==> config.mk <==
export PLATFORM = ihp-sg13g2
export DESIGN_NAME = dec_entry_accum
export DESIGN_NICKNAME = d
export VERILOG_FILES = /design/src/rtl/dec_entry_pkg.sv /design/src/rtl/seg7_digit.sv /design/src/rtl/dec_entry_accum.sv
export SDC_FILE = /design/constraint.sdc
export NUM_CORES = 1
export LEC_CHECK = 0
export ABC_AREA = 1
export BUFFER_PORTS_ARGS = -buffer_cell sg13g2_buf_4
export CORE_ASPECT_RATIO = 1.1
export CORE_MARGIN = 25
export CORE_UTILIZATION = 45
export CTS_BUF_LIST = sg13g2_buf_2
export CTS_CLUSTER_SIZE = 7
export DETAILED_ROUTE_END_ITERATION = 10
export PLACE_DENSITY = 0.73
export SLEW_MARGIN = 20
export SYNTH_ARGS = -nofsm -noshare
export SYNTH_HDL_FRONTEND = slang
export SYNTH_SLANG_ARGS = --single-unit
==> constraint.sdc <==
create_clock -name CLOCK_50 -period 3.3 [get_ports CLOCK_50]
set_input_delay 0.99 -clock CLOCK_50 [delete_from_list [all_inputs] [get_ports CLOCK_50]]
set_output_delay 0.99 -clock CLOCK_50 [all_outputs]
set_load 0.02 [all_outputs]
==> src/rtl/dec_entry_pkg.sv <==
// Shared types and constants for the decimal-entry accumulator.
// FSM state encoding, accumulator width and the 7-segment digit table.
package dec_entry_pkg;

    typedef enum logic [1:0] {
        IDLE,
        MUL8,
        ADD2,
        ADDD
    } state_t;

    localparam int ACC_W = 14;

    localparam logic [6:0] SEG_BLANK = 7'b1111111;

    // Active-low gfedcba patterns, digit 0 in the lowest slot.
    localparam logic [9:0][6:0] SEG_TABLE = {
        7'b0010000,
        7'b0000000,
        7'b1111000,
        7'b0000010,
        7'b0010010,
        7'b0011001,
        7'b0110000,
        7'b0100100,
        7'b1111001,
        7'b1000000
    };

    function automatic logic [6:0] seg_of(input logic [3:0] d);
        logic [6:0] s;
        s = SEG_BLANK;
        if (d <= 4'd9) begin
            s = SEG_TABLE[d];
        end
        return s;
    endfunction

endpackage

==> src/rtl/seg7_digit.sv <==
// Single-digit active-low 7-segment encoder with a blanking input.
// Out-of-range digit codes render blank.
module seg7_digit
    import dec_entry_pkg::*;
(
    input  logic [3:0] digit,
    input  logic       blank,
    output logic [6:0] seg
);

    // Blank overrides the digit lookup.
    always_comb begin
        seg = SEG_BLANK;
        if (!blank) begin
            seg = seg_of(digit);
        end
    end

endmodule

==> src/rtl/dec_entry_accum.sv <==
// Decimal keypad-style entry: accumulates up to MAX_DIGITS digits as acc*10+d.
// Optional HEX echo of entered digits under DEC_ENTRY_ECHO_EN.
module dec_entry_accum
    import dec_entry_pkg::*;
#(
    parameter int MAX_DIGITS = 4,
    parameter int OUT_W      = 10
) (
    input  logic             CLOCK_50,
    input  logic             RST_N,
    input  logic [3:0]       SW,
    input  logic             KEY_ENTER_N,
    input  logic             KEY_CLEAR_N,
    output logic [OUT_W-1:0] VALUE,
    output logic             OVF,
    output logic             ERR,
    output logic             FULL,
    output logic             BUSY
`ifdef DEC_ENTRY_ECHO_EN
    ,
    output logic [6:0]       HEX3,
    output logic [6:0]       HEX2,
    output logic [6:0]       HEX1,
    output logic [6:0]       HEX0
`endif
);

    localparam logic [2:0] CNT_MAX = 3'(MAX_DIGITS);

    logic ent_s1, ent_s2, ent_d;
    logic clr_s1, clr_s2, clr_d;
    logic enter_p, clear_p;

    state_t           state;
    logic [ACC_W-1:0] acc;
    logic [ACC_W-1:0] tmp;
    logic [3:0]       dig_reg;
    logic [2:0]       cnt;
    logic             err;

`ifdef DEC_ENTRY_ECHO_EN
    localparam int NB = (MAX_DIGITS > 4) ? MAX_DIGITS : 4;
    logic [NB-1:0][3:0] bcd;
`endif

    // Synchronise both buttons and turn each press into a 1-cycle pulse.
    always_ff @(posedge CLOCK_50 or negedge RST_N) begin
        if (!RST_N) begin
            ent_s1  <= 1'b1;
            ent_s2  <= 1'b1;
            ent_d   <= 1'b1;
            clr_s1  <= 1'b1;
            clr_s2  <= 1'b1;
            clr_d   <= 1'b1;
            enter_p <= 1'b0;
            clear_p <= 1'b0;
        end else begin
            ent_s1  <= KEY_ENTER_N;
            ent_s2  <= ent_s1;
            ent_d   <= ent_s2;
            clr_s1  <= KEY_CLEAR_N;
            clr_s2  <= clr_s1;
            clr_d   <= clr_s2;
            enter_p <= ent_d & ~ent_s2;
            clear_p <= clr_d & ~clr_s2;
        end
    end

    // Shift-and-add conversion: acc = acc*8 + acc*2 + digit over three steps.
    always_ff @(posedge CLOCK_50 or negedge RST_N) begin
        if (!RST_N) begin
            state   <= IDLE;
            acc     <= '0;
            tmp     <= '0;
            dig_reg <= '0;
            cnt     <= '0;
            err     <= 1'b0;
`ifdef DEC_ENTRY_ECHO_EN
            bcd     <= '0;
`endif
        end else if (clear_p) begin
            state <= IDLE;
            acc   <= '0;
            tmp   <= '0;
            cnt   <= '0;
            err   <= 1'b0;
`ifdef DEC_ENTRY_ECHO_EN
            bcd   <= '0;
`endif
        end else begin
            unique case (state)
                IDLE: begin
                    if (enter_p) begin
                        if (SW > 4'd9) begin
                            err <= 1'b1;
                        end else if (cnt != CNT_MAX) begin
                            dig_reg <= SW;
                            tmp     <= {acc[ACC_W-4:0], 3'b000};
                            state   <= MUL8;
                        end
                    end
                end
                MUL8: begin
                    tmp   <= tmp + {acc[ACC_W-2:0], 1'b0};
                    state <= ADD2;
                end
                ADD2: begin
                    acc   <= tmp + {{(ACC_W-4){1'b0}}, dig_reg};
                    cnt   <= cnt + 3'd1;
`ifdef DEC_ENTRY_ECHO_EN
                    bcd   <= {bcd[NB-2:0], dig_reg};
`endif
                    state <= ADDD;
                end
                ADDD: begin
                    state <= IDLE;
                end
                default: begin
                    state <= IDLE;
                end
            endcase
        end
    end

    // Status outputs decode directly from registered state.
    always_comb begin
        VALUE = acc[OUT_W-1:0];
        OVF   = (acc >> OUT_W) != '0;
        ERR   = err;
        FULL  = (cnt == CNT_MAX);
        BUSY  = (state != IDLE);
    end

`ifdef DEC_ENTRY_ECHO_EN
    seg7_digit u_hex0 (
        .digit (bcd[0]),
        .blank (cnt <= 3'd0),
        .seg   (HEX0)
    );

    seg7_digit u_hex1 (
        .digit (bcd[1]),
        .blank (cnt <= 3'd1),
        .seg   (HEX1)
    );

    seg7_digit u_hex2 (
        .digit (bcd[2]),
        .blank (cnt <= 3'd2),
        .seg   (HEX2)
    );

    seg7_digit u_hex3 (
        .digit (bcd[3]),
        .blank (cnt <= 3'd3),
        .seg   (HEX3)
    );
`endif

endmodule

==> flow_summary.toml, run 1 <==
[sta]
slew_headroom_pct = 85.55
post-route-worst-setup-slack_ns = 1.403
fin_crit_ns = 1.897
hold_ws_ns = 0.1902
finalHoldViolCount = 0
fin_tns_setup_ns = 0
clock_skew_ns = 0.01274
achievable_clock_frequency_mhz = 527.2
setup_failing_eps_final = 0
finalCritPeriodShare_pct = 57.48
worstMarginPinSlew_ns = 0.3623
timing_max_transition_violations_final = 0
fanout_violations = 0
rsz0062_at_grt = "false"

[setup_path]
worst-endpoint-arrival_ns = 2.03
critical_path_required_ns = 3.44
worstSetupPathType = "in2reg"
worstSetupStartpointType = "input port"
critPathCaptureType = "register"
cp_max_fo = 8

[synthesis]
synth_seq_cells = 45
syn_area_um2 = 4560
avgSynthCellArea_um2 = 13.82
net_count_synth = 338
yosysWarningCount = 1
synth_seq_area_share_pct = 48.35
count_of_different_cell_masters_after_synthesis = 23
synth_cells = 330

[floorplanning]
design.portCount = 22
die_h_um = 155.6
num_rows = 27
core_area_um2 = 9749
initial_core_util_pct = 46.77
dieArea_um2 = 22710
tapcell.inserted = 0
die_w_um = 146.0

[power_and_ir_drop]
worst_ir_drop_vdd_uv = 2193
power.density_cell_area_nw_per_um2 = 408.4
power_mw = 2.015
power.leakage_nw = 319.6

[cts]
cts_tree = "built"
cts_repair_resize_count = 0
cts.sinks = 45
cts-hold-fix-buffers = 0
post_cts.repair.setup_buffers = 0
clk_transition_reported_paths_ns = 0.07
worst_skew_pair.late_latency_ns = 0.26
htree_levels = 3
cts_made_buffers = 9
cts_root_buf = "sg13g2_buf_2"
clk_path_buf_depth = 2

[drt]
wl_per_cell_um = 21.19
detailedRoute.firstIterationViolations = 83
antenna_violating_nets_post_route = 0
drt_drc_violations_left = 0
drt-total-wl_um = 7608
viasPerCell = 5.721
number_of_detailed_route_iterations_in_the_first_pass = 4
detailroute.via_count = 2054

[cells_and_area]
area_delta_synth_final_pct = 8.197
post_route_cells_drive_above_1_share_pct = 14.48
layoutNonFillerInstCount = 359
final_nets = 366
largest_reg_flops = 14
n_antenna_cell = 0
final_cell_area_um2 = 4933
layout.core_utilization_pct = 50.60

[placed_design]
dp.cells = 347
io_buffer_count = 21
gp_congestion = 0.4684
post-place-ws_ns = 1.137
place_area_um2 = 4835
dpl.hpwl_um = 5952

[global_routing]
grtUsageTotal_pct = 4.853
grt_pass1_wl_um = 12620
overflow = 0
grt_max_degree = 9
first_global_vias = 2118
grt_antenna_before_repair = 0

[status]
run_status = "finished, final reports clean"

[run]
maxCapViolCount = 0

[hold_path]
worstHoldPathType = "reg2reg"
## power breakdown
group,internal [mW],total [mW],switching [mW]
combinational,0.294,0.730,0.436
clock,0.0568,0.177,0.120
sequential,0.997,1.11,0.111
## final timing paths
check	from	slack [ns]	depth (start not counted)	endpoint
setup / recovery	SW[1]	1.40	12	tmp[8]
hold / removal	clr_s1	0.19	0	clr_s2
setup reg to reg	acc[0]	1.49	18	tmp[12]
hold reg to reg	clr_s1	0.19	0	clr_s2
max in group asynchronous	RST_N	1.83	3	acc[5]
min in group asynchronous	RST_N	0.93	1	clr_s2
## cells in the final DEF, fill, tap and decap left out, types with 6 or more instances in the layout
cell type and count:
sg13g2_dfrbpq_1 45, sg13g2_nand2_2 14, sg13g2_buf_4 21, sg13g2_nand3_1 29, sg13g2_o21ai_1 24, sg13g2_nand3b_1 6
sg13g2_buf_1 12, sg13g2_buf_2 9, sg13g2_a21oi_1 24, sg13g2_nand2_1 59, sg13g2_a22oi_1 9, sg13g2_xor2_1 7
sg13g2_nor2_1 16, sg13g2_inv_1 60
## layout make-up
type | instances | area (µm²)
timing repair buffer | 33 | 391.9
clock buffer | 9 | 81.65
inverter | 58 | 317.5
fill | 590 | 4815
multi-input combinational | 211 | 1921
sequential | 45 | 2205
clock inverter | 3 | 16.33
## cells by family after synthesis
group / synth area share (%)
flip-flops: 48.35
AO/OA/AOI/OAI: 11.97
buffers and inverters: 9.511
AND/OR/NAND/NOR: 27.22
XOR/XNOR: 2.547
multiplexers: 0.3980
## synthesized netlist by cell type
master	n	share of area, %
sg13g2_nand2_1	59	9.4
sg13g2_inv_1	57	6.8
sg13g2_dfrbpq_1	45	48
sg13g2_nand3_1	29	5.8
sg13g2_a21oi_1	24	4.8
sg13g2_o21ai_1	24	4.8
sg13g2_buf_1	16	2.5
sg13g2_nor2_1	16	2.5
sg13g2_nand2_2	14	3.3
sg13g2_a22oi_1	9	2.1
sg13g2_xor2_1	7	2.2
sg13g2_nand3b_1	6	1.7
sg13g2_nor2_2	5	1.2
sg13g2_nand2b_1	4	0.80
sg13g2_nor2b_1	4	0.80
sg13g2_nand2b_2	2	0.64
sg13g2_nand4_1	2	0.48
sg13g2_nor3_1	2	0.40
sg13g2_a21o_1	1	0.28
sg13g2_and2_1	1	0.20
sg13g2_inv_2	1	0.16
sg13g2_mux2_1	1	0.40
sg13g2_xnor2_1	1	0.32
## routing by layer
layer | global-route usage [%] | routed length (µm)
Metal5 | 0 | 0
Metal4 | 0.1227 | 97
Metal2 | 12.76 | 4353
Metal3 | 7.246 | 3156
## worst max-delay path, cell delays in order
cell            delay, ns
sg13g2_buf_4         0.06
sg13g2_inv_1         0.04
sg13g2_a21oi_1       0.09
sg13g2_inv_1         0.06
sg13g2_nand2_1       0.06
sg13g2_nand2_1       0.04
sg13g2_inv_1         0.04
sg13g2_nor2_1        0.18
sg13g2_inv_1         0.15
sg13g2_buf_1         0.17
sg13g2_a21oi_1       0.09
sg13g2_a22oi_1       0.07
Power figures use the tool's default switching activity.
==> run 2, diff against run 1 <==
--- a/config.mk
+++ b/config.mk
@@ -13,7 +13,7 @@
 export CTS_BUF_LIST = sg13g2_buf_2
 export CTS_CLUSTER_SIZE = 7
 export DETAILED_ROUTE_END_ITERATION = 10
-export PLACE_DENSITY = 0.73
+export PLACE_DENSITY = 0.76
 export SLEW_MARGIN = 20
 export SYNTH_ARGS = -nofsm -noshare
 export SYNTH_HDL_FRONTEND = slang
==> constraint.sdc (replaced) <==
create_clock -name CLOCK_50 -period 1.6 [get_ports CLOCK_50]
set_input_delay 0.48 -clock CLOCK_50 [delete_from_list [all_inputs] [get_ports CLOCK_50]]
set_output_delay 0.48 -clock CLOCK_50 [all_outputs]
set_load 0.02 [all_outputs]
==> flow_summary.toml, run 2 (synthesized netlist as in run 1, its figures left out) <==
[floorplanning]
tapcell.inserted = 0
initial_core_util_pct = 46.77
num_rows = 27
dieArea_um2 = 22710
design.portCount = 22
die_w_um = 146.0
die_h_um = 155.6
core_area_um2 = 9749

[sta]
timing_max_transition_violations_final = 0
post-route-worst-setup-slack_ns = -0.06222
fin_crit_ns = 1.662
finalCritPeriodShare_pct = 103.9
finalHoldViolCount = 0
clock_skew_ns = 0.01027
fanout_violations = 0
setup_failing_eps_final = 3
rsz0062_at_grt = "true"
achievable_clock_frequency_mhz = 601.6
slew_headroom_pct = 83.90
worstMarginPinSlew_ns = 0.4037

[cells_and_area]
n_antenna_cell = 0
layout.cells.most_common = "sg13g2_inv_1"
area_delta_synth_final_pct = 15.00
largest_reg_flops = 14
post_route_cells_drive_above_1_share_pct = 17.86
most-common-layout-cells = "sg13g2_inv_1, sg13g2_nand2_1, sg13g2_dfrbpq_1, sg13g2_buf_1, sg13g2_nand3_1"
layout.core_utilization_pct = 53.79
final_nets = 399

[placed_design]
gp_congestion = 0.4713
dpl.hpwl_um = 6018
post-place-ws_ns = -0.05560
io_buffer_count = 21

[setup_path]
worstSetupPathType = "reg2reg"
worstSetupStartpointType = "register"
worst-endpoint-arrival_ns = 1.80
cp_max_fo = 4
critPathCaptureType = "register"
rr_worst_depth = 19
critical_path_required_ns = 1.74

[power_and_ir_drop]
cell_internal_pwr_mw = 2.879
seqPwrFrac_pct = 52.4
clockPowerShare_pct = 8.3
p_comb_share_pct = 39.3
power.leakage_nw = 306.4
power.density_cell_area_nw_per_um2 = 824.7
net-switching-power_mw = 1.445
worst_ir_drop_vdd_uv = 8022
p_sw_share_pct = 33.41

[cts]
htree_levels = 3
cts_made_buffers = 9
cts.sinks = 45
cts-hold-fix-buffers = 0
cts_tree = "built"
worst_skew_pair.late_latency_ns = 0.26
clk_transition_reported_paths_ns = 0.07
clk_path_buf_depth = 2
cts_root_buf = "sg13g2_buf_2"

[hold_path]
worstHoldPathType = "reg2reg"
worst_hold_path.num_cells = 0

[drt]
wl_metal3_um = 3416
antenna_violating_nets_post_route = 0
viasPerCell = 5.653
drt_drc_violations_left = 0
metal2Wirelength_um = 4419
routed-wl-metal4_um = 153
number_of_detailed_route_iterations_in_the_first_pass = 4
drt-total-wl_um = 7990
detailroute.via_count = 2216
detailedRoute.firstIterationViolations = 152
wl_per_cell_um = 20.38

[global_routing]
first_global_vias = 2219
grtUsageTotal_pct = 5.065
grt_antenna_before_repair = 0
grt_max_degree = 9
overflow = 0
grt_pass1_wl_um = 13320

[run]
maxCapViolCount = 0

[status]
run_status = "finished, violations left"
violated_checks = "setup timing"
-- run 2: changes by cell type in the layout (fill, tap and decap cells not counted), sizes merged --
| cell | before | now |
|---|---|---|
| buf | 42 | 75 |
-- run 2: layer usage --
layer / global-route usage (%) / share of wire [%] / vias up
Metal5: 0 / 0 / -
Metal1: - / - / 1203
Metal4: 0 / 1.9 / 0
Metal2: 12.99 / 55 / 968
Metal3: 7.906 / 43 / 45
-- run 2: stage by stage --
step | hold slack (ns) | instances | power [mW] | cell area, µm² | setup TNS [ns]
floorplan | 0.1836 | 330 | 3.376 | 4560 | 0
global placement | 0.1859 | 365 | 3.886 | 4995 | 0
detailed placement | 0.1860 | 365 | 3.916 | 4995 | -0.07001
CTS | 0.2031 | 382 | 4.278 | 5131 | 0
global route | 0.2110 | 392 | 4.620 | 5244 | -0.9953
finish | 0.2016 | 392 | 4.324 | 5244 | -0.09956
-- run 2: timing repair --
item,in CTS,in global routing
hold endpoints to repair,0,0
setup buffers,5,10
pin swaps,1,11
resized for setup,1,12
endpoints found under the setup margin,3,7
-- run 2: final cells by class --
type	instances	area, µm²
clock buffer	9	81.65
inverter	58	317.5
clock inverter	3	16.33
fill	563	4505
sequential	45	2210
timing repair buffer	66	664.1
multi-input combinational	211	1954
-- run 2: final timing paths --
check,from,end,slack [ns]
min in group asynchronous,RST_N,acc[10],0.43
hold reg to reg,ent_s1,ent_s2,0.20
max in group asynchronous,RST_N,dig_reg[0],0.86
setup / recovery,tmp[2],tmp[13],-0.06
setup reg to reg,tmp[2],tmp[13],-0.06
hold / removal,ent_s1,ent_s2,0.20
-- run 2: power groups by stage --
stage               Sequential, mW  Clock, mW  Combinational [mW]
global route                  2.31      0.410                1.90
global placement              2.28          0                1.60
CTS                           2.26      0.371                1.64
detailed placement            2.29          0                1.63
floorplan                     2.24          0                1.13
finish                        2.27      0.361                1.70
-- run 2: critical path, cell delays in order, from the launching register on --
cell             delay (ns)
sg13g2_dfrbpq_2        0.22
sg13g2_buf_2           0.08
sg13g2_nor2_2          0.03
sg13g2_o21ai_1         0.12
sg13g2_nand2_2         0.07
sg13g2_nand2_2         0.04
sg13g2_nand2_2         0.05
sg13g2_nand2_2         0.04
sg13g2_nand2_2         0.05
sg13g2_nand3_1         0.07
sg13g2_nand3_1         0.14
sg13g2_nand2_2         0.05
sg13g2_nand3_1         0.11
sg13g2_nand2_2         0.05
sg13g2_nand3_1         0.12
sg13g2_nand2_2         0.06
sg13g2_nand2_2         0.05
sg13g2_nand2_2         0.03
sg13g2_nand3_1         0.07
sg13g2_a21oi_1         0.09
==> run 3, diff against run 2 <==
--- a/config.mk
+++ b/config.mk
@@ -14,6 +14,7 @@
 export CTS_CLUSTER_SIZE = 7
 export DETAILED_ROUTE_END_ITERATION = 10
 export PLACE_DENSITY = 0.76
+export REMOVE_ABC_BUFFERS = 1
 export SLEW_MARGIN = 20
 export SYNTH_ARGS = -nofsm -noshare
 export SYNTH_HDL_FRONTEND = slang
==> flow_summary.toml, run 3 (synthesized netlist as in run 1, its figures left out) <==
[status]
run_status = "finished, violations left"
violated_checks = "setup timing"

[placed_design]
dpl.hpwl_um = 6135
place_area_um2 = 4988
gp_congestion = 0.4828
io_buffer_count = 21

[setup_path]
critPathTopFamily = "simple AND/OR/NAND/NOR gates"
worst-path-buf-inv = 1
worstReg2RegEnd = "acc[13]"
capture_point_of_the_worst_path = "acc[13]"
path_common_cell = "sg13g2_nor2_2"
critical_path_required_ns = 1.72
rr_worst_depth = 17
worst-endpoint-arrival_ns = 1.74
r2r_start = "tmp[2]"
worstSetupStartpointType = "register"
worstSetupPathType = "reg2reg"
critical_path.max_stage_delay_ns = 0.22
critPathCaptureType = "register"
critical_path_depth = 17
path_cells = "xor2_1 > inv_1 > nor2_2 > a21oi_2 > nand2b_1 > a21o_1 > nor2_2 > nand2_2 > nor2_2 > nand2_2 > nor2_2 > nand2_2 > nor2_2 > nand2_2 > a21oi_2 > o21ai_1 > o21ai_1"
cp_max_fo = 4
critical_path.startpoint = "tmp[2]"
slowest_stage_cell_cp = "sg13g2_dfrbpq_2"
r2r_slack_ns = -0.02

[sta]
clock_skew_ns = 0.007021
rsz0062_at_grt = "true"
finalCritPeriodShare_pct = 101.0
fin_crit_ns = 1.616
worstMarginPinSlew_ns = 0.3573
post-route-worst-setup-slack_ns = -0.01576
achievable_clock_frequency_mhz = 618.9
slew_headroom_pct = 85.75
fanout_violations = 0
setup_failing_eps_final = 3
timing_max_transition_violations_final = 0
finalHoldViolCount = 0

[drt]
drt_drc_violations_left = 0
antenna_violating_nets_post_route = 0
number_of_detailed_route_iterations_in_the_first_pass = 4
detailroute.via_count = 2215
wl_per_cell_um = 20.68
viasPerCell = 5.608
drt-total-wl_um = 8167
detailedRoute.firstIterationViolations = 158

[cts]
clk_transition_reported_paths_ns = 0.07
cts-hold-fix-buffers = 0
htree_levels = 3
cts.sinks = 45
worst_skew_pair.late_latency_ns = 0.25
cts_root_buf = "sg13g2_buf_2"
cts_tree = "built"
clk_path_buf_depth = 2
cts_made_buffers = 9

[floorplanning]
dieArea_um2 = 22710
core_area_um2 = 9749
tapcell.inserted = 0
initial_core_util_pct = 46.77
design.portCount = 22
num_rows = 27
die_h_um = 155.6
die_w_um = 146.0

[global_routing]
grt_antenna_before_repair = 0
grt_pass1_wl_um = 13380
grt_max_degree = 9
overflow = 0
grtUsageTotal_pct = 5.126
first_global_vias = 2261

[cells_and_area]
most-common-layout-cells = "sg13g2_inv_1, sg13g2_nand2_1, sg13g2_buf_1, sg13g2_dfrbpq_1, sg13g2_nand3_1"
footprint_of_the_multi_input_gates_um2 = 1943
final_nets = 402
n_antenna_cell = 0
post_route_cells_drive_above_1_share_pct = 16.46
layout.cells.most_common = "sg13g2_inv_1"
final_cell_area_um2 = 5231
largest_reg_flops = 14
area_delta_synth_final_pct = 14.72
layout.core_utilization_pct = 53.66
filler_cell_count = 554
total_area_of_sequential_cells_um2 = 2210

[run]
maxCapViolCount = 0

[power_and_ir_drop]
power.density_cell_area_nw_per_um2 = 817.6
worst_ir_drop_vdd_uv = 6140
power.leakage_nw = 309.6

[hold_path]
worstHoldPathType = "reg2reg"
[run 3: cell count changes in the layout (fill, tap and decap cells not counted), sizes merged]
cell,delta
buf,+3
[run 3: cell type report]
cell class	count	area share, %
Timing Repair Buffer	69	12.63
Inverter	58	6.105
Sequential cell	45	42.25
Clock buffer	9	1.561
Clock inverter	3	0.3122
Multi-Input combinational cell	211	37.15
[run 3: per-stage QoR]
step | instances | power (mW) | TNS, ns | setup WS (ns) | hold slack [ns]
2_1_floorplan | 314 | 3.319 | 0 | 0.02705 | 0.1836
3_3_place_gp | 367 | 3.858 | 0 | 0.007056 | 0.1855
3_5_place_dp | 367 | 3.902 | -0.01101 | -0.01101 | 0.1885
4_1_cts | 383 | 4.257 | 0 | 0.004817 | 0.2069
5_1_grt | 395 | 4.595 | -0.8067 | -0.1800 | 0.2120
6_report | 395 | 4.277 | -0.03682 | -0.01576 | 0.2057
[run 3: power breakdown]
part / internal [mW] / switching, mW
registers: 2.06 / 0.206
logic: 0.671 / 0.981
clock network: 0.117 / 0.241
[run 3: worst reg2reg max path, delay by kind of cell, from the launching register on]
kind,cells,stage delay (ns)
flip-flops,1,0.22
XOR/XNOR,1,0.10
buffers and inverters,1,0.06
AO/OA/AOI/OAI,5,0.34
AND/OR/NAND/NOR,10,0.76
[run 3: routing by layer]
metal   wire length, µm  part of all wire [%]  GRT usage [%]  vias to the layer above
Metal1                -                     -              -                     1204
Metal3             3507                    43          8.182                       53
Metal5                0                     0              0                        -
Metal4              338                   4.1              0                        0
Metal2             4320                    53          12.90                      958
[run 3: worst min-delay path by stage]
stage               startpoint      to  slack (ns)  cells after the start
global route            ent_s1  ent_s2        0.21                      0
CTS                     clr_s1  clr_s2        0.21                      0
detailed placement      clr_s1  clr_s2        0.19                      0
global placement        clr_s1  clr_s2        0.19                      0
floorplan               clr_s1  clr_s2        0.18                      0
finish                  clr_s1  clr_s2        0.21                      0
[run 3: timing repair]
item                       in CTS  in global routing
resized for setup               2                  7
pin swaps                       2                 10
setup buffers                   4                 13
setup endpoints to repair       2                  6
